The PDK used here is ASAP7 with modified .lib files: the timing, capacitance and power values were changed, while the .lef, .gds and wire RC files are unchanged. All results below are for the modified .lib, and differ from what the original PDK gives.

File: src/rtl/stim_cmd_parser.sv
// UART byte-stream decoder for stimulation parameters: header, 8-byte body, checksum.
// A parameter set is committed only after its checksum and range checks pass.
module stim_cmd_parser #(
    parameter int         TIMEOUT_CLKS = 500000,
    parameter int         MAX_PULSE_HZ = 100,
    parameter int         MAX_BURST_HZ = 4095,
    parameter logic [7:0] HDR0         = 8'hAA,
    parameter logic [7:0] HDR1         = 8'h55
) (
    input  logic        sys_clk,
    input  logic        sys_rst_n,
    input  logic [7:0]  rx_data,
    input  logic        rx_done,
    output logic [3:0]  stimulate_mod,
    output logic [11:0] burst_frequency,
    output logic [11:0] pulses_frequency,
    output logic [23:0] igbt_on_time,
    output logic        param_valid,
    output logic        frame_err,
    output logic        busy
);

    localparam int               CNT_W    = (TIMEOUT_CLKS > 1) ? $clog2(TIMEOUT_CLKS) : 1;
    localparam logic [CNT_W-1:0] TMO_LAST = CNT_W'(TIMEOUT_CLKS - 1);

    typedef enum logic [3:0] {
        S_IDLE,
        S_HDR,
        S_MODE,
        S_BF_H,
        S_BF_L,
        S_PF_H,
        S_PF_L,
        S_ON_H,
        S_ON_M,
        S_ON_L,
        S_CSUM,
        S_COMMIT
    } state_t;

    state_t           state;
    logic [7:0]       mode_sh;
    logic [15:0]      bf_sh;
    logic [15:0]      pf_sh;
    logic [23:0]      on_sh;
    logic [7:0]       csum;
    logic [CNT_W-1:0] tmo_cnt;
    logic             in_frame;
    logic             tmo_hit;

    // Upper nibbles of the 16-bit frequency fields must be clear; the outputs are 12 bits.
    function automatic logic frame_legal(input logic [7:0]  m,
                                         input logic [15:0] bf,
                                         input logic [15:0] pf,
                                         input logic [23:0] on);
        logic ok;
        ok = (m >= 8'd1) && (m <= 8'd4);
        ok = ok && (bf[15:12] == 4'd0) && (pf[15:12] == 4'd0);
        ok = ok && (pf != 16'd0) && (32'(pf) <= MAX_PULSE_HZ);
        ok = ok && (bf != 16'd0) && (32'(bf) <= MAX_BURST_HZ);
        ok = ok && (on != 24'd0);
        return ok;
    endfunction

    assign in_frame = (state != S_IDLE) && (state != S_COMMIT);
    assign tmo_hit  = in_frame && !rx_done && (tmo_cnt == TMO_LAST);
    assign busy     = (state != S_IDLE);

    always_ff @(posedge sys_clk or negedge sys_rst_n) begin
        if (!sys_rst_n) begin
            state            <= S_IDLE;
            mode_sh          <= '0;
            bf_sh            <= '0;
            pf_sh            <= '0;
            on_sh            <= '0;
            csum             <= '0;
            tmo_cnt          <= '0;
            stimulate_mod    <= '0;
            burst_frequency  <= '0;
            pulses_frequency <= '0;
            igbt_on_time     <= '0;
            param_valid      <= 1'b0;
            frame_err        <= 1'b0;
        end else begin
            param_valid <= 1'b0;
            frame_err   <= 1'b0;

            if (rx_done) begin
                tmo_cnt <= '0;
            end else if (in_frame) begin
                tmo_cnt <= tmo_cnt + 1'b1;
            end

            if (tmo_hit) begin
                state     <= S_IDLE;
                frame_err <= 1'b1;
                tmo_cnt   <= '0;
            end else if (state == S_COMMIT) begin
                // Any byte landing in this single cycle is dropped.
                state <= S_IDLE;
                if (frame_legal(mode_sh, bf_sh, pf_sh, on_sh)) begin
                    stimulate_mod    <= mode_sh[3:0];
                    burst_frequency  <= bf_sh[11:0];
                    pulses_frequency <= pf_sh[11:0];
                    igbt_on_time     <= on_sh;
                    param_valid      <= 1'b1;
                end else begin
                    frame_err <= 1'b1;
                end
            end else if (rx_done) begin
                case (state)
                    S_IDLE: begin
                        if (rx_data == HDR0) state <= S_HDR;
                    end
                    S_HDR: begin
                        if (rx_data == HDR1) begin
                            state <= S_MODE;
                            csum  <= '0;
                        end else if (rx_data != HDR0) begin
                            state     <= S_IDLE;
                            frame_err <= 1'b1;
                        end
                    end
                    S_MODE: begin
                        mode_sh <= rx_data;
                        csum    <= csum + rx_data;
                        state   <= S_BF_H;
                    end
                    S_BF_H: begin
                        bf_sh[15:8] <= rx_data;
                        csum        <= csum + rx_data;
                        state       <= S_BF_L;
                    end
                    S_BF_L: begin
                        bf_sh[7:0] <= rx_data;
                        csum       <= csum + rx_data;
                        state      <= S_PF_H;
                    end
                    S_PF_H: begin
                        pf_sh[15:8] <= rx_data;
                        csum        <= csum + rx_data;
                        state       <= S_PF_L;
                    end
                    S_PF_L: begin
                        pf_sh[7:0] <= rx_data;
                        csum       <= csum + rx_data;
                        state      <= S_ON_H;
                    end
                    S_ON_H: begin
                        on_sh[23:16] <= rx_data;
                        csum         <= csum + rx_data;
                        state        <= S_ON_M;
                    end
                    S_ON_M: begin
                        on_sh[15:8] <= rx_data;
                        csum        <= csum + rx_data;
                        state       <= S_ON_L;
                    end
                    S_ON_L: begin
                        on_sh[7:0] <= rx_data;
                        csum       <= csum + rx_data;
                        state      <= S_CSUM;
                    end
                    S_CSUM: begin
                        if (rx_data == csum) begin
                            state <= S_COMMIT;
                        end else begin
                            state     <= S_IDLE;
                            frame_err <= 1'b1;
                        end
                    end
                    default: state <= S_IDLE;
                endcase
            end
        end
    end

endmodule

File: config.mk
export PLATFORM = asap7
export DESIGN_NAME = stim_cmd_parser
export DESIGN_NICKNAME = d
export VERILOG_FILES = /design/src/rtl/stim_cmd_parser.sv
export SDC_FILE = /design/constraint.sdc
export NUM_CORES = 1
export LEC_CHECK = 0
export BC_NLDM_LIB_FILES = /design/modified/asap7sc7p5t_AO_RVT_FF_nldm_211120.lib /design/modified/asap7sc7p5t_INVBUF_RVT_FF_nldm_220122.lib /design/modified/asap7sc7p5t_OA_RVT_FF_nldm_211120.lib /design/modified/asap7sc7p5t_SIMPLE_RVT_FF_nldm_211120.lib /design/modified/asap7sc7p5t_SEQ_RVT_FF_nldm_220123.lib
export BUFFER_PORTS_ARGS = -buffer_cell BUFx2_ASAP7_75t_R
export CAP_MARGIN = 40
export CORE_MARGIN = 1
export CORE_UTILIZATION = 37
export CORNER = BC
export CTS_CLUSTER_DIAMETER = 5
export DETAILED_ROUTE_END_ITERATION = 10
export SETUP_SLACK_MARGIN = 20.0
export SLEW_MARGIN = 20
export SYNTH_ARGS = -nofsm -noshare
export SYNTH_HDL_FRONTEND = slang
export SYNTH_SLANG_ARGS = --single-unit
File: constraint.sdc
# times in ps, capacitances in fF
create_clock -name sys_clk -period 370 [get_ports sys_clk]
set_input_delay 74 -clock sys_clk [delete_from_list [all_inputs] [get_ports sys_clk]]
set_output_delay 74 -clock sys_clk [all_outputs]
set_load 3 [all_outputs]
File: asap7_excerpts/config.mk
# Some lines of asap7/config.mk
# The design's config.mk overrides what is set with ?=.
export DONT_USE_CELLS          = *x1p*_ASAP7* *xp*_ASAP7*
export DONT_USE_CELLS          += SDF* ICG*
export IO_PLACER_H             ?= M4
export IO_PLACER_V             ?= M5
export PLACE_DENSITY ?= 0.60
export MIN_ROUTING_LAYER       ?= M2
export MIN_CLK_ROUTING_LAYER   ?= M4
export MAX_ROUTING_LAYER       ?= M7
File: asap7_excerpts/tech.lef
# Some lines of asap7/lef/asap7_tech_1x_201209.lef
LAYER M2
  TYPE ROUTING ;
  DIRECTION HORIZONTAL ;
  WIDTH 0.018 ;
  PITCH 0.045 0.036 ;
END M2
LAYER M3
  TYPE ROUTING ;
  DIRECTION VERTICAL ;
  PITCH 0.036 ;
  WIDTH 0.018 ;
END M3
LAYER M4
  TYPE ROUTING ;
  DIRECTION HORIZONTAL ;
  PITCH 0.048 ;
  WIDTH 0.024 ;
END M4
LAYER M5
  TYPE ROUTING ;
  DIRECTION VERTICAL ;
  PITCH 0.048 ;
  WIDTH 0.024 ;
END M5
LAYER M6
  TYPE ROUTING ;
  DIRECTION HORIZONTAL ;
  PITCH 0.064 ;
  WIDTH 0.032 ;
END M6
LAYER M7
  TYPE ROUTING ;
  DIRECTION VERTICAL ;
  PITCH 0.064 ;
  WIDTH 0.032 ;
  TYPE ROUTING ;
  DIRECTION VERTICAL ;
END M7
# Some lines of asap7/lef/asap7sc7p5t_28_R_1x_220121a.lef
SITE asap7sc7p5t
  CLASS CORE ;
  SIZE 0.054 BY 0.270 ;
END asap7sc7p5t
File: asap7_excerpts/setRC.tcl
# Some lines of asap7/setRC.tcl
# kohm/um and fF/um, for estimates until the routed wires are extracted.
set_layer_rc -layer M2 -resistance 4.62311E-02 -capacitance 1.84542E-01
set_layer_rc -layer M3 -resistance 3.63251E-02 -capacitance 1.53955E-01
set_layer_rc -layer M4 -resistance 2.03083E-02 -capacitance 1.89434E-01
set_layer_rc -layer M5 -resistance 1.93005E-02 -capacitance 1.71593E-01
set_layer_rc -layer M6 -resistance 1.18619E-02 -capacitance 1.76146E-01
set_layer_rc -layer M7 -resistance 1.25311E-02 -capacitance 1.47030E-01
set_wire_rc -signal -resistance 3.23151E-02 -capacitance 1.73323E-01
set_wire_rc -clock -resistance 5.13971E-02 -capacitance 1.44549E-01
File: asap7_excerpts/modified/cells.lib
/* modified .lib: these are not the original PDK's values */
/* An excerpt, not the whole library; the values are the modified ones that the flow read. It holds,
   for a selection of cell families, the type with the most instances after synthesis (run 1). Some
   cells of the worst setup path after synthesis (run 1) are included. Delay tables are given for
   some arcs of that path, cut to the rows and columns near its slews and loads. Of an arc's
   conditions, only those that set its delay on the path are kept. The other tables are samples, cut
   to their first index points. Units and nominal conditions, the same in each file, are given once.
   Everything else is left out. */
/* /design/modified/asap7sc7p5t_AO_RVT_FF_nldm_211120.lib (modified) */
library (asap7sc7p5t_AO_RVT_FF_nldm_211120) {
  delay_model : table_lookup;
  capacitive_load_unit (1,ff);
  leakage_power_unit : "1pW";
  time_unit : "1ps";
  voltage_unit : "1V";
  nom_voltage : 0.77;
  lu_table_template (delay_template_7x7_x1) {
    variable_1 : input_net_transition;
    variable_2 : total_output_net_capacitance;
  }
  cell (AO21x1_ASAP7_75t_R) {
    area : 0.08748;
    leakage_power () {
      value : 140.246;
    }
    pin (Y) {
      direction : output;
      function : "(A1 * A2) + (B)";
    }
    pin (A1) {
      direction : input;
      capacitance : 0.527007;
    }
    pin (A2) {
      direction : input;
      capacitance : 0.539047;
    }
    pin (B) {
      direction : input;
      capacitance : 0.539294;
    }
  }
  cell (AO221x1_ASAP7_75t_R) {
    area : 0.1458;
    pin (Y) {
      direction : output;
      function : "(A1 * A2) + (B1 * B2) + (C)";
      timing () {
        related_pin : "B2";
        timing_sense : positive_unate;
        timing_type : combinational;
        when : "(A1 * !A2 * B1 * !C)";
        cell_fall (delay_template_7x7_x1) {
          index_1 ("5, 10, 20");
          index_2 ("0.72, 1.44, 2.88");
          values ( \
            "22.1396, 25.0445, 29.8525", \
            "23.5069, 26.4153, 31.2304", \
            "26.834, 29.7267, 34.5248" \
          );
        }
      }
      timing () {
        related_pin : "C";
        timing_sense : positive_unate;
        timing_type : combinational;
        when : "(A1 * !A2 * !B1 * !B2)";
        cell_rise (delay_template_7x7_x1) {
          index_1 ("5, 10, 20");
          index_2 ("0.72, 1.44");
          values ( \
            "15.2332, 17.7648", \
            "17.0762, 19.6035", \
            "20.2206, 22.7429" \
          );
        }
      }
    }
    pin (A1) {
      direction : input;
      capacitance : 0.445738;
    }
    pin (A2) {
      direction : input;
      capacitance : 0.41668;
    }
    pin (B1) {
      direction : input;
      capacitance : 0.48487;
    }
    pin (B2) {
      direction : input;
      capacitance : 0.456948;
    }
    pin (C) {
      direction : input;
      capacitance : 0.45425;
    }
  }
}
/* /design/modified/asap7sc7p5t_INVBUF_RVT_FF_nldm_220122.lib (modified) */
library (asap7sc7p5t_INVBUF_RVT_FF_nldm_211120) {
  lu_table_template (delay_template_7x7_x1) {
    variable_1 : input_net_transition;
    variable_2 : total_output_net_capacitance;
  }
  cell (BUFx2_ASAP7_75t_R) {
    area : 0.0729;
    leakage_power () {
      value : 173.957;
    }
    pin (Y) {
      direction : output;
      function : "A";
      timing () {
        related_pin : "A";
        timing_sense : positive_unate;
        timing_type : combinational;
        cell_rise (delay_template_7x7_x1) {
          index_1 ("5, 10");
          index_2 ("1.44, 2.88, 5.76");
          values ( \
            "18.6078, 21.9614, 27.908", \
            "20.8438, 24.1888, 30.139" \
          );
        }
      }
    }
    pin (A) {
      direction : input;
      capacitance : 0.55396;
    }
  }
  cell (INVx1_ASAP7_75t_R) {
    area : 0.04374;
    leakage_power () {
      value : 51.8598;
    }
    pin (Y) {
      direction : output;
      function : "!A";
      timing () {
        related_pin : "A";
        timing_sense : negative_unate;
        timing_type : combinational;
        cell_rise (delay_template_7x7_x1) {
          index_1 ("5, 10, 20");
          index_2 ("2.88, 5.76, 11.52");
          values ( \
            "15.0953, 25.5283, 46.3832", \
            "17.3717, 27.8592, 48.6719", \
            "22.1825, 32.6755, 53.4221" \
          );
        }
      }
    }
    pin (A) {
      direction : input;
      capacitance : 0.663205;
    }
  }
}
/* /design/modified/asap7sc7p5t_OA_RVT_FF_nldm_211120.lib (modified) */
library (asap7sc7p5t_OA_RVT_FF_nldm_211120) {
  lu_table_template (delay_template_7x7_x1) {
    variable_1 : input_net_transition;
    variable_2 : total_output_net_capacitance;
  }
  power_lut_template (power_template_7x7_x1) {
    variable_1 : input_transition_time;
    variable_2 : total_output_net_capacitance;
  }
  cell (OA21x2_ASAP7_75t_R) {
    area : 0.10206;
    leakage_power () {
      value : 197.716;
    }
    pin (Y) {
      direction : output;
      function : "(A1 * B) + (A2 * B)";
      timing () {
        related_pin : "A1";
        timing_sense : positive_unate;
        timing_type : combinational;
        cell_rise (delay_template_7x7_x1) {
          index_1 ("5, 10");
          index_2 ("1.44, 2.88");
          values ( \
            "14.9911, 17.4166", \
            "16.3919, 18.818" \
          );
        }
      }
      internal_power () {
        related_pin : "B";
        when : "(!A1 * A2)";
        rise_power (power_template_7x7_x1) {
          index_1 ("5, 10");
          index_2 ("1.44, 2.88");
          values ( \
            "0.325017, 0.340058", \
            "0.316185, 0.330228" \
          );
        }
      }
    }
    pin (A1) {
      direction : input;
      capacitance : 0.575072;
    }
    pin (A2) {
      direction : input;
      capacitance : 0.603096;
    }
    pin (B) {
      direction : input;
      capacitance : 0.591779;
    }
  }
}
/* /design/modified/asap7sc7p5t_SIMPLE_RVT_FF_nldm_211120.lib (modified) */
library (asap7sc7p5t_SIMPLE_RVT_FF_nldm_250407) {
  lu_table_template (delay_template_7x7) {
    variable_1 : input_net_transition;
    variable_2 : total_output_net_capacitance;
  }
  power_lut_template (power_template_7x7) {
    variable_1 : input_transition_time;
    variable_2 : total_output_net_capacitance;
  }
  cell (AND4x1_ASAP7_75t_R) {
    area : 0.10206;
    cell_leakage_power : 80.9292;
    leakage_power () {
      value : 80.9292;
    }
    pin (Y) {
      direction : output;
      function : "(A * B * C * D)";
      timing () {
        related_pin : "C";
        timing_sense : positive_unate;
        timing_type : combinational;
        cell_rise (delay_template_7x7) {
          index_1 ("10, 20, 40");
          index_2 ("0.72, 1.44");
          values ( \
            "38.0251, 43.0216", \
            "40.5104, 45.4942", \
            "44.3139, 49.4576" \
          );
        }
      }
    }
    pin (A) {
      direction : input;
      capacitance : 0.591831;
    }
    pin (B) {
      direction : input;
      capacitance : 0.552473;
    }
    pin (C) {
      direction : input;
      capacitance : 0.5509;
    }
    pin (D) {
      direction : input;
      capacitance : 0.56705;
    }
  }
  cell (FAx1_ASAP7_75t_R) {
    area : 0.20412;
    pin (CON) {
      direction : output;
      function : "(!A * !B) + (!A * !CI) + (!B * !CI)";
      timing () {
        related_pin : "CI";
        timing_sense : negative_unate;
        timing_type : combinational;
        when : "(!A * B)";
        cell_rise (delay_template_7x7) {
          index_1 ("20, 40");
          index_2 ("0.72, 1.44, 2.88");
          values ( \
            "26.0738, 31.714, 42.7825", \
            "33.4045, 40.263, 51.9899" \
          );
        }
      }
    }
    pin (SN) {
      direction : output;
      function : "(A * B * !CI) + (A * !B * CI) + (!A * B * CI) + (!A * !B * !CI)";
    }
    pin (A) {
      direction : input;
      capacitance : 2.04328;
    }
    pin (B) {
      direction : input;
      capacitance : 2.24198;
    }
    pin (CI) {
      direction : input;
      capacitance : 1.65129;
    }
  }
  cell (MAJx2_ASAP7_75t_R) {
    area : 0.13122;
    cell_leakage_power : 215.784;
    leakage_power () {
      value : 215.784;
    }
    pin (Y) {
      direction : output;
      function : "(A * B) + (A * C) + (B * C)";
    }
    pin (A) {
      direction : input;
      capacitance : 0.660089;
    }
    pin (B) {
      direction : input;
      capacitance : 1.2507;
    }
    pin (C) {
      direction : input;
      capacitance : 1.07706;
    }
  }
  cell (NAND2x1_ASAP7_75t_R) {
    area : 0.08748;
    cell_leakage_power : 115.376;
    leakage_power () {
      value : 115.376;
    }
    pin (Y) {
      direction : output;
      function : "(!A) + (!B)";
      internal_power () {
        related_pin : "B";
        rise_power (power_template_7x7) {
          index_1 ("5, 10, 20");
          index_2 ("0.72, 1.44, 2.88");
          values ( \
            "0.347049, 0.379437, 0.409071", \
            "0.316529, 0.344629, 0.377313", \
            "0.30574, 0.32255, 0.345102" \
          );
        }
      }
    }
    pin (A) {
      direction : input;
      capacitance : 1.02503;
    }
    pin (B) {
      direction : input;
      capacitance : 1.02652;
    }
  }
  cell (NAND3x1_ASAP7_75t_R) {
    area : 0.16038;
    pin (Y) {
      direction : output;
      function : "(!A) + (!B) + (!C)";
      timing () {
        related_pin : "B";
        timing_sense : negative_unate;
        timing_type : combinational;
        cell_rise (delay_template_7x7) {
          index_1 ("5, 10, 20");
          index_2 ("1.44, 2.88");
          values ( \
            "14.8424, 20.0002", \
            "16.8932, 22.1057", \
            "21.228, 26.4809" \
          );
        }
      }
    }
    pin (A) {
      direction : input;
      capacitance : 1.34965;
    }
    pin (B) {
      direction : input;
      capacitance : 1.31286;
    }
    pin (C) {
      direction : input;
      capacitance : 1.26674;
    }
  }
  cell (NOR2x1_ASAP7_75t_R) {
    area : 0.08748;
    cell_leakage_power : 81.6538;
    leakage_power () {
      value : 81.6538;
    }
    pin (Y) {
      direction : output;
      function : "(!A * !B)";
      timing () {
        related_pin : "B";
        timing_sense : negative_unate;
        timing_type : combinational;
        cell_fall (delay_template_7x7) {
          index_1 ("20, 40");
          index_2 ("1.44, 2.88");
          values ( \
            "17.7111, 24.196", \
            "22.5012, 31.0115" \
          );
        }
      }
    }
    pin (A) {
      direction : input;
      capacitance : 1.14391;
    }
    pin (B) {
      direction : input;
      capacitance : 1.1594;
    }
  }
  cell (OR4x1_ASAP7_75t_R) {
    area : 0.10206;
    cell_leakage_power : 111.313;
    leakage_power () {
      value : 111.313;
    }
    pin (Y) {
      direction : output;
      function : "(A) + (B) + (C) + (D)";
      timing () {
        related_pin : "A";
        timing_sense : positive_unate;
        timing_type : combinational;
        cell_rise (delay_template_7x7) {
          index_1 ("5, 10");
          index_2 ("0.72, 1.44, 2.88");
          values ( \
            "11.5795, 13.9703, 18.4542", \
            "13.234, 15.6277, 20.1247" \
          );
        }
      }
    }
    pin (A) {
      direction : input;
      capacitance : 0.584668;
    }
    pin (B) {
      direction : input;
      capacitance : 0.546144;
    }
    pin (C) {
      direction : input;
      capacitance : 0.544977;
    }
    pin (D) {
      direction : input;
      capacitance : 0.561094;
    }
  }
  cell (TIEHIx1_ASAP7_75t_R) {
    area : 0.04374;
    cell_leakage_power : 1.61726;
    leakage_power () {
      value : 1.61726;
    }
    pin (H) {
      direction : output;
      function : "1";
    }
  }
  cell (XOR2x2_ASAP7_75t_R) {
    area : 0.16038;
    cell_leakage_power : 208.19;
    leakage_power () {
      value : 208.19;
    }
    pin (Y) {
      direction : output;
      function : "(A * !B) + (!A * B)";
      timing () {
        related_pin : "A";
        timing_sense : non_unate;
        timing_type : combinational;
        cell_rise (delay_template_7x7) {
          index_1 ("5, 10");
          index_2 ("1.44, 2.88");
          values ( \
            "22.0626, 24.5318", \
            "23.4641, 25.9372" \
          );
        }
      }
    }
    pin (A) {
      direction : input;
      capacitance : 1.05558;
    }
    pin (B) {
      direction : input;
      capacitance : 1.14664;
    }
  }
}
/* /design/modified/asap7sc7p5t_SEQ_RVT_FF_nldm_220123.lib (modified) */
library (asap7sc7p5t_SEQ_RVT_FF_nldm_220123) {
  lu_table_template (delay_template_7x7) {
    variable_1 : input_net_transition;
    variable_2 : total_output_net_capacitance;
  }
  power_lut_template (passive_power_template_7x1) {
    variable_1 : input_transition_time;
  }
  cell (DFFASRHQNx1_ASAP7_75t_R) {
    area : 0.37908;
    leakage_power () {
      value : 316.514;
    }
    pin (QN) {
      direction : output;
      function : "IQN";
      timing () {
        related_pin : "CLK";
        timing_sense : non_unate;
        timing_type : rising_edge;
        cell_rise (delay_template_7x7) {
          index_1 ("5, 10");
          index_2 ("0.72, 1.44, 2.88");
          values ( \
            "57.263, 62.7375, 71.7734", \
            "59.6115, 65.1016, 74.1418" \
          );
        }
      }
    }
    pin (CLK) {
      direction : input;
      capacitance : 0.578625;
      internal_power () {
        when : "(!D * !RESETN * !SETN * !QN)";
        rise_power (passive_power_template_7x1) {
          index_1 ("5, 10");
          values ( \
            "0.398055, 0.392295" \
          );
        }
      }
    }
    pin (D) {
      direction : input;
      capacitance : 0.716943;
    }
    pin (RESETN) {
      direction : input;
      capacitance : 0.923345;
    }
    pin (SETN) {
      direction : input;
      capacitance : 1.33913;
    }
    ff (IQN,IQNN) {
      clear : "!SETN";
      clocked_on : "CLK";
      next_state : "!D";
      preset : "!RESETN";
    }
  }
}
(results with the modified .lib)
# After elaboration in Yosys (flattened, before gate mapping)
# Cells that the tools add are included.
[op_classes]
n_eq_ne = 20
reduce_logical = 34
n_bitwise = 2
n_mux = 24
n_addsub = 2
order_cmp = 4
[op_table]
columns = ["op", "n"]
rows = [
  ["2-to-1 mux 19 bit", 3],
  ["case mux 4 bit (11 select lines)", 1],
  ["AND reduction 4 bit", 8],
  ["nonzero test 16 bit", 2],
  ["2-to-1 mux 4 bit", 7],
  ["nonzero test 24 bit", 1],
  ["adder 19 x 1 -> 19 bit, second input constant", 1],
  ["== test 19 bit, second input constant", 1],
  ["== test 4 x 3 -> 1 bit, second input constant", 4],
  ["== test 4 bit, second input constant", 4],
  ["<= comparator 16 x 12 -> 1 bit, second input constant", 1],
  ["<= comparator 16 x 7 -> 1 bit, second input constant", 1],
  ["case mux 8 bit (2 select lines)", 1],
  ["zero test 4 bit", 3],
  ["logical AND 1 bit", 11],
  ["2-to-1 mux 1 bit", 10],
  ["adder 8 bit", 1],
  ["== test 4 x 2 -> 1 bit, second input constant", 2],
  ["== test 8 x 7 -> 1 bit, second input constant", 1],
  ["== test 8 bit", 1],
  ["== test 8 bit, second input constant", 1],
  [">= comparator 8 x 1 -> 1 bit, second input constant", 1],
  ["<= comparator 8 x 3 -> 1 bit, second input constant", 1],
  ["2-to-1 mux 8 bit", 1],
  ["14 further kinds", 18],
]
[totals]
elab_cells = 103
reg_bits = 149

# Logic depth before layout (Yosys ltp)
# Gate-level depths: netlist (run 1).
[logic_depth]
depth_word = 12
depth_mapped = 11
depth_no_buf = 11

# Worst setup path before layout (run 1)
# No wires, ideal clock.
[synth_timing]
kind = "in2reg"
startpoint = "input port rx_data[0]"
endpoint = "register csum[7]"
path_buffers = 0
arrival_time_ps = 365.0
path_stages = 11
path_slack_ps = -18.4
path_cell_list = "INVx1 NOR2x1 FAx1 INVx1 FAx1 INVx1 MAJx2 AO221x1 NAND3x1 AND4x1 AO221x1"
[synth_between]
elab_chain_cells = 3
word_cells_on_any_way = 5
classes_between = "1 x add/sub; 2 x eq/ne; 1 x mux; 1 x reduce/logical"
[synth_rtl]
columns = ["element", "line", "source"]
rows = [
  ["from (decl)", "12", "input logic [7:0] rx_data,"],
  ["parallel branches: the longest is 3 deep, another holds adder 8 bit", "-", ""],
  ["to (signal assigned)", "126", "csum <= csum + rx_data;"],
  ["to (signal assigned)", "131", "csum <= csum + rx_data;"],
  ["to (signal assigned)", "136", "csum <= csum + rx_data;"],
  ["to (decl)", "46", "logic [7:0] csum;"],
]
# Parallel ways; which one is timed is not known.
# A chain may end at the register's enable or synchronous reset.

# Worst setup path after layout (run 1)
[layout_timing]
startpoint = "register pf_sh[4]"
endpoint = "register igbt_on_time[11]"
[layout_between]
elab_chain_cells = 7
word_cells_on_any_way = 8
classes_between = "1 x order compare; 7 x reduce/logical"
[layout_rtl]
columns = ["element", "line", "source"]
rows = [
  ["from (decl)", "44", "logic [15:0] pf_sh;"],
  ["from (signal assigned)", "145", "pf_sh[7:0] <= rx_data;"],
  ["parallel branches: the longest is 2 deep, another holds <= comparator 16 x 7 -> 1 bit", "-", ""],
  ["logical AND 1 bit *", "59", "ok = ok && (pf != 16'd0) && (32'(pf) <= MAX_PULSE_HZ);"],
  ["logical AND 1 bit * (2 in a row)", "60", "ok = ok && (bf != 16'd0) && (32'(bf) <= MAX_BURST_HZ);"],
  ["logical AND 1 bit *", "61", "ok = ok && (on != 24'd0);"],
  ["AND reduction 3 bit (no source line) *", "-", ""],
  ["to (signal assigned)", "105", "igbt_on_time <= on_sh;"],
  ["to (decl)", "17", "output logic [23:0] igbt_on_time,"],
]
# Mark *: on every way between the ends.

# Use of the excerpt's cells after synthesis (run 1)
[synth_cell_usage]
columns = ["cell", "n", "total_area_um2"]
rows = [
  ["DFFASRHQNx1", 149, 56.483],
  ["NAND2x1", 113, 9.885],
  ["OA21x2", 98, 10.002],
  ["INVx1", 85, 3.718],
  ["AO21x1", 34, 2.974],
  ["BUFx2", 33, 2.406],
  ["NOR2x1", 25, 2.187],
  ["AND4x1", 22, 2.245],
  ["XOR2x2", 13, 2.085],
  ["OR4x1", 9, 0.919],
  ["AO221x1", 6, 0.875],
  ["MAJx2", 6, 0.787],
  ["NAND3x1", 5, 0.802],
  ["FAx1", 2, 0.408],
  ["TIEHIx1", 1, 0.044],
  ["types not in the excerpt (19)", 118, 13.851],
  ["total", 719, 109.671],
]

# Cell delays on the worst setup path before layout (run 1)
# No wires, ideal clock.
[synth_launch]
kind = "in2reg"
input_arrival_ps = 74.0
[synth_path_arcs]
columns = ["cell", "pins", "edge_in_out", "in_slew_ps", "output_load_fF", "cell_delay_ps", "out_arrival_ps"]
rows = [
  ["INVx1", "A to Y", "fall to rise", 0.0, 3.49, 15.0, 89.0],
  ["NOR2x1", "B to Y", "rise to fall", 30.1, 1.65, 21.2, 110.2],
  ["FAx1", "CI to CON", "fall to rise", 33.5, 0.66, 30.5, 140.8],
  ["INVx1", "A to Y", "rise to fall", 43.9, 2.73, 25.7, 166.4],
  ["FAx1", "CI to CON", "fall to rise", 31.9, 1.74, 39.2, 205.6],
  ["INVx1", "A to Y", "rise to fall", 57.1, 1.08, 17.1, 222.7],
  ["MAJx2", "C to Y", "fall to fall", 22.6, 1.53, 34.7, 257.4],
  ["AO221x1", "B2 to Y", "fall to fall", 13.8, 1.79, 28.9, 286.3],
  ["NAND3x1", "B to Y", "fall to rise", 16.0, 1.58, 20.0, 306.2],
  ["AND4x1", "C to Y", "rise to rise", 26.6, 0.45, 39.9, 346.1],
  ["AO221x1", "C to Y", "rise to rise", 15.9, 0.72, 18.9, 365.0],
]
[synth_path_end]
arrival_time_ps = 365.0
required_time_ps = 346.7
path_slack_ps = -18.4

(results with the modified .lib)
==> summary.md, run 1 <==
| Metric | Value |
|---|---|
| M4 WL | `between 150 and 200 microns` |
| Area of the die | `369 sq um` |
| Final hold viol count | `1` |
| CTS tree | `done` |
| Cells after synthesis | `719` |
| CTS Buffer Depth | `2` |
| Via count | `7398` |
| Seq cells post-synth | `149` |
| Final hold slack | `-0.0496 ps` |
| Crit Path Max Fanout | `5` |
| CP startpoint | `pf_sh[4]` |
| Worst skew pair latency | `approximately 96 ps` |
| Crit path time final | `around 380 ps` |
| Seq/Total Area, Yosys | `0.515` |
| Placed insts | `1067` |
| Root Driver | `BUFx4` |
| Site Rows | `63` |
| Worst R2R Path Depth | `8` |
| Layout Utilization | `0.467` |
| Mapped Avg Cell Area | `0.153 sq um` |
| Area fraction of the dominant cell type after synthesis | `0.515` |
| Setup WS pre-CTS | `-33.1 ps` |
| Setup ws final | `-8.17 ps` |
| Drc violations | `0` |
| H-tree levels | `4` |
| Peak VDD IR | `about 5 mV` |
| Layout Cells excl Fill | `1124` |
| Critical Path End Type | `flop` |
| Reg2Reg Setup Slack | `-8 ps` |
| Largest net degree at the start of global routing | `59` |
| Vias per cell | `6.58` |
| Chip Width | `19.2 microns` |
| Skew final | `between 7 and 8 ps` |
| M2 WL | `909 microns` |
| M3 wire len | `between 1000 and 1500 microns` |
| WP data arrival | `~450 ps` |
| Final-report max-slew violation count | `0` |
| Reg2reg start | `pf_sh[4]` |
| Outcome | `complete, but fails checks` |
| CTS buffer count | `17` |
| DP Wirelength | `1470 microns` |
| Worst EP required | `roughly 440 ps` |
| Synthesis-to-finish area growth | `24.5%` |
| All-Layer GR Usage | `0.0717` |
| Ys async rst share | `1.00` |
| Final Instance Area | `137 sq um` |
| P_leak | `approximately 130 nW` |
| Area contributors post-synth | `DFFASRHQNx1 (52%), OA21x2 (9.1%), NAND2x1 (9.0%)` |
| RePlAce Congestion | `0.544` |
| Remaining Overflow, GRT | `0` |
| Startpoint type of the worst setup path | `flop` |
| Port Buf Inserts | `65` |
| Rel. slew slack | `0.461` |
| Vias in the first global route | `6557` |
| Yosys cell types | `34` |
| Starting DRT DRC Count | `~220` |
| Worst Tran Pin Value | `172 ps` |
| Max frequency | `2640 MHz` |
| Final setup viols | `18` |
| Detail Route Antenna Nets | `0` |
| Power Density | `16800 nW/um^2` |
| First-pass GRT wire length | `3370 microns` |
| Unrepaired setup endpoints after global routing | `true` |
| Fin nets | `~1000` |
| Wire per inst | `1.96 microns` |
| Predominant post-synthesis flop cell | `DFFASRHQNx1` |
| Number of max-cap violations | `0` |
| Post-Synthesis Cell Area | `110 sq um` |
| Antenna diode count | `0` |
| Share of cells above drive strength 1 | `0.344` |
| TritonRoute pass-1 iters | `3` |
| # IOs | `66` |
| Hold crit path type | `in2async` |
| CP endpoint | `igbt_on_time[11]` |
| Die Y | `19.2 microns` |
| Final wirelength | `2200 microns` |
| Reg clk slew, reported paths | `22 ps` |
| Period utilisation layout | `1.02` |
| WS Path Type | `reg2reg` |
| Synth area leader | `DFFASRHQNx1` |
| Cell Area, Placed | `125 sq um` |
| Clk sinks | `149` |
| Initial Util | `0.375` |
| R2r endpoint | `igbt_on_time[11]` |
| Core Region | `292 sq um` |
| Failing checks | `hold timing, setup timing` |
| Syn. warnings | `1` |
==> report_power, final <==
group	switching, mW	internal, mW	leakage (nW)
sequential	0.0612	0.642	27.8
combinational	0.252	0.411	94.9
clock	0.307	0.619	10.2
total	0.620	1.67	133
==> how the worst min path moves through the flow <==
stage / startpoint / endpoint / slack, ps / cells past startpoint
finish: sys_rst_n / igbt_on_time[17] / -0.05 / 2
global route: sys_rst_n / igbt_on_time[17] / 0.3 / 2
CTS: rx_data[2] / bf_sh[2] / 1 / 2
detailed placement: csum[2] / csum[2] / 63 / 1
global placement: csum[2] / csum[2] / 62 / 1
floorplan: sys_rst_n / bf_sh[0] / 48 / 0
==> metal layers <==
layer / vias to the layer above / global-route usage / part of all wire
M1: 2752 / - / -
M2: 4290 / 0.173 / 0.41
M3: 311 / 0.142 / 0.49
M4: 45 / 0.0194 / 0.074
M5: 0 / 0.0172 / 0.022
M6: 0 / 0 / 0
M7: - / 0 / 0
==> kinds of logic after synthesis <==
logic type,share of synthesized area
simple gates,0.211
xor+xnor,0.0292
flops,0.515
buf+inv,0.0750
compound gates,0.159
other cells,0.000399
fa+ha+maj,0.0109
==> synthesized netlist by cell type, drive strengths merged (4+ instances only) <==
| master | count |
|---|---|
| AND2 | 16 |
| AND3 | 19 |
| AND4 | 22 |
| AND5 | 7 |
| AO21 | 34 |
| AO221 | 6 |
| BUF | 44 |
| DFFASRHQN | 149 |
| INV | 85 |
| MAJ | 6 |
| NAND2 | 113 |
| NAND3 | 5 |
| NOR2 | 32 |
| OA21 | 98 |
| OA211 | 4 |
| OAI21 | 12 |
| OR2 | 9 |
| OR3 | 8 |
| OR4 | 9 |
| OR5 | 6 |
| XNOR2 | 7 |
| XOR2 | 13 |
==> cell type report <==
| cell class | count | area, sq um |
|---|---|---|
| clock buffers | 20 | 4.33 |
| well taps | 126 | 3.67 |
| repair buffers | 144 | 13.9 |
| multi-input cells | 440 | 45.2 |
| fillers | 1480 | 156 |
| tie cells | 149 | 6.52 |
| inverters | 85 | 3.75 |
| clock inverters | 11 | 2.71 |
| flip-flops and latches | 149 | 56.5 |
==> worst max-delay path, stage by stage, from the launching register on <==
cell         delay, ps
DFFASRHQNx1         83
AND4x1              51
OR4x1               22
AND5x1              52
AND4x2              59
BUFx6f              29
BUFx6f              22
BUFx12f             20
OA21x2              15
==> cell usage in the layout, fill, tap and decap left out, types with 8 or more instances in the layout <==
master,instances
AND2x2,15
OAI21x1,12
XOR2x2,13
OR3x1,8
DFFASRHQNx1,149
OA21x2,98
BUFx10,16
OR4x1,9
NOR2x1,25
AND4x1,20
OR2x2,9
BUFx2,65
TIEHIx1,149
NAND2x1,112
BUFx3,55
BUFx12f,8
INVx1,83
BUFx6f,12
AO21x1,34
AND3x1,18
==> metrics by stage <==
step	power, mW	setup TNS (ps)
6_report	2.29	-109
3_3_place_gp	1.34	-44.9
3_5_place_dp	1.34	-54.0
4_1_cts	2.28	-0.131
5_1_grt	2.35	-260
2_1_floorplan	1.23	-12.1
==> flip-flops by register name, summed over array words and instances (netlist names), 4 cells and up <==
register          flops
csum                  8
pf_sh                16
bf_sh                16
on_sh                24
mode_sh               8
tmo_cnt              19
stimulate_mod         4
igbt_on_time         24
state                 4
burst_frequency      12
pulses_frequency     12
==> timing repair <==
action	in CTS	in global routing
setup buffers	6	8
cloned	4	7
hold buffers	1	1
endpoints found under the setup margin	57	57
hold endpoints to repair	26	1
resized for setup	22	24
pin swaps	15	6
No activity file was read; power rests on OpenSTA's default activity.
==> inputs of run 2 (changes only) <==
- ABC_AREA: default -> 1
(results with the modified .lib)
==> summary.md, run 2 <==
| Metric | Value |
|---|---|
| P_leak | `122 nW` |
| Mapped Avg Cell Area | `0.141 sq um` |
| Die Y | `20.2 microns` |
| Rel. slew slack | `0.407` |
| Vias in the first global route | `7568` |
| Final setup viols | `0` |
| Yosys cell types | `35` |
| Synth top cells by count | `DFFASRHQNx1 (149), INVx1 (148), OAI21x1 (111)` |
| Area of the die | `about 410 sq um` |
| TritonRoute pass-1 iters | `4` |
| Layout Cells excl Fill | `1241` |
| Critical Path End Type | `flop` |
| Predominant post-synthesis flop cell | `DFFASRHQNx1` |
| Seq/Total Area, Yosys | `0.463` |
| Period utilisation layout | `0.913` |
| All-Layer GR Usage | `0.0763` |
| Delay-heaviest family, CP | `simple AND/OR/NAND/NOR gates` |
| Worst path bufs/invs | `4` |
| Skew final | `6.98 ps` |
| Hold crit path type | `in2reg` |
| RePlAce Congestion | `0.545` |
| Share of cells above drive strength 1 | `0.218` |
| Synthesis-to-finish area growth | `18.1%` |
| Chip Width | `20.2 microns` |
| Reg clk slew, reported paths | `20 ps` |
| CTS tree | `done` |
| Outcome | `finished clean` |
| Area contributors post-synth | `DFFASRHQNx1 (46%), OAI21x1 (11%), NAND2x1 (7.6%)` |
| Fin nets | `about 1100` |
| Wire per inst | `around 2 microns` |
| Initial Util | `0.378` |
| Area fraction of the dominant cell type after synthesis | `0.463` |
| Vias per cell | `around 6.5` |
| Site Rows | `66` |
| Port Buf Inserts | `65` |
| Final-report max-slew violation count | `0` |
| First-pass GRT wire length | `3930 microns` |
| Remaining Overflow, GRT | `0` |
| CTS buffer count | `17` |
| H-tree levels | `4` |
| WS Path Type | `reg2reg` |
| Syn. warnings | `1` |
| Crit path cell chain | `BUFx3 > BUFx6f > NOR2x2 > NAND2x2 > NAND2x2 > INVx3 > NOR2x1 > BUFx6f > NOR2x1 > AOI21x1` |
| Final wirelength | `between 2000 and 2500 microns` |
| Crit path time final | `338 ps` |
| Unrepaired setup endpoints after global routing | `true` |
| Most frequent cell after synthesis | `DFFASRHQNx1` |
| DP Wirelength | `1800 microns` |
| Largest net degree at the start of global routing | `67` |
| Worst EP required | `about 440 ps` |
| Crit-path max cell delay | `73 ps` |
| CTS Buffer Depth | `2` |
| Cells after synthesis | `863` |
| Number of max-cap violations | `0` |
| Final hold viol count | `0` |
| Peak VDD IR | `7.17 mV` |
| Biggest regs | `igbt_on_time (24), on_sh (24), tmo_cnt (19)` |
| Max frequency | `2960 MHz` |
| Drc violations | `0` |
| Clk sinks | `149` |
| Worst Tran Pin Value | `190 ps` |
| Setup_tns | `0 ps` |
| Post-Synthesis Cell Area | `approximately 120 sq um` |
| Crit Path Max Fanout | `8` |
| Slowest stage cell, crit path | `DFFASRHQNx1` |
| Startpoint type of the worst setup path | `flop` |
| Placed insts | `1199` |
| Power Density | `21200 nW/um^2` |
| Seq cells post-synth | `~150` |
| WP data arrival | `410 ps` |
| Core Region | `roughly 320 sq um` |
| Starting DRT DRC Count | `135` |
| Detail Route Antenna Nets | `0` |
| Most frequent cells in the layout | `DFFASRHQNx1 (149), TIEHIx1 (149), INVx1 (146)` |
| Via count | `8128` |
| Root Driver | `BUFx4` |
| Worst skew pair latency | `95 ps` |
| # IOs | `66` |
| Antenna diode count | `0` |
| Synth area leader | `DFFASRHQNx1` |
| Ys async rst share | `1.00` |
==> run 2: final cells by class <==
cell class	instances	area [sq um]
fillers	1656	178
flip-flops and latches	149	56.5
multi-input cells	514	54.4
repair buffers	110	9.33
inverters	155	6.98
tie cells	149	6.52
clock buffers	22	4.75
well taps	132	3.85
clock inverters	10	1.68
==> run 2: metal layers <==
layer	wire length, microns	GRT usage
M4	169	0.0192
M3	1260	0.156
M5	42	0.0159
M2	1000	0.182
M7	0	0
M6	0	0
==> run 2: through the flow <==
| stage | setup slack, ps | power, mW | util | area [sq um] | hold slack [ps] |
|---|---|---|---|---|---|
| 2_1_floorplan | 25.7 | 1.91 | - | 128 | 47.8 |
| 3_3_place_gp | 27.3 | 2.05 | 0.424 | 137 | 55.5 |
| 3_5_place_dp | 22.5 | 2.05 | 0.424 | 137 | 55.9 |
| 4_1_cts | 20.8 | 3.04 | 0.446 | 144 | 4.58 |
| 5_1_grt | 19.3 | 3.13 | 0.447 | 144 | 2.88 |
| 6_report | 32.1 | 3.05 | 0.447 | 144 | 7.61 |
==> run 2: timing repair <==
| item | 4_1_cts | 5_1_grt |
|---|---|---|
| endpoints found under the hold margin | 27 | 0 |
| setup endpoints to repair | 3 | 17 |
| gates resized for setup | 0 | 6 |
| setup buffers | 8 | 1 |
| pin swaps | 1 | 3 |
| hold buffers | 1 | 0 |
==> run 2: path summary, 6_finish.rpt <==
path | end | cells past startpoint | slack [ps] | startpoint
min | csum[1] | 3 | 8 | rx_data[1]
min in group asynchronous | tmo_cnt[13] | 2 | 8 | sys_rst_n
min reg2reg | burst_frequency[4] | 1 | 50 | bf_sh[4]
max in group asynchronous | mode_sh[6] | 3 | 224 | sys_rst_n
max reg2reg | tmo_cnt[14] | 10 | 32 | state[1]
max | tmo_cnt[14] | 10 | 32 | state[1]
==> run 2: logic make-up after synthesis <==
logic type	Yosys count	synth area share
compound gates	250	0.227
other cells	1	0.000359
flops	149	0.463
fa+ha+maj	2	0.00335
buf+inv	199	0.0922
xor+xnor	16	0.0210
simple gates	246	0.193
==> run 2: worst reg2reg max path: stages, from the launching register on <==
cell and delay, ps:
DFFASRHQNx1 73, BUFx3 31, BUFx6f 22, NOR2x2 16, NAND2x2 22, NAND2x2 27, INVx3 17, NOR2x1 38
BUFx6f 36, NOR2x1 20, AOI21x1 16
==> run 2: power by group <==
group          total [mW]  internal [mW]  switching [mW]
sequential          0.977          0.814           0.163
combinational        1.11          0.640           0.473
clock               0.958          0.664           0.294
total                3.05           2.12           0.930
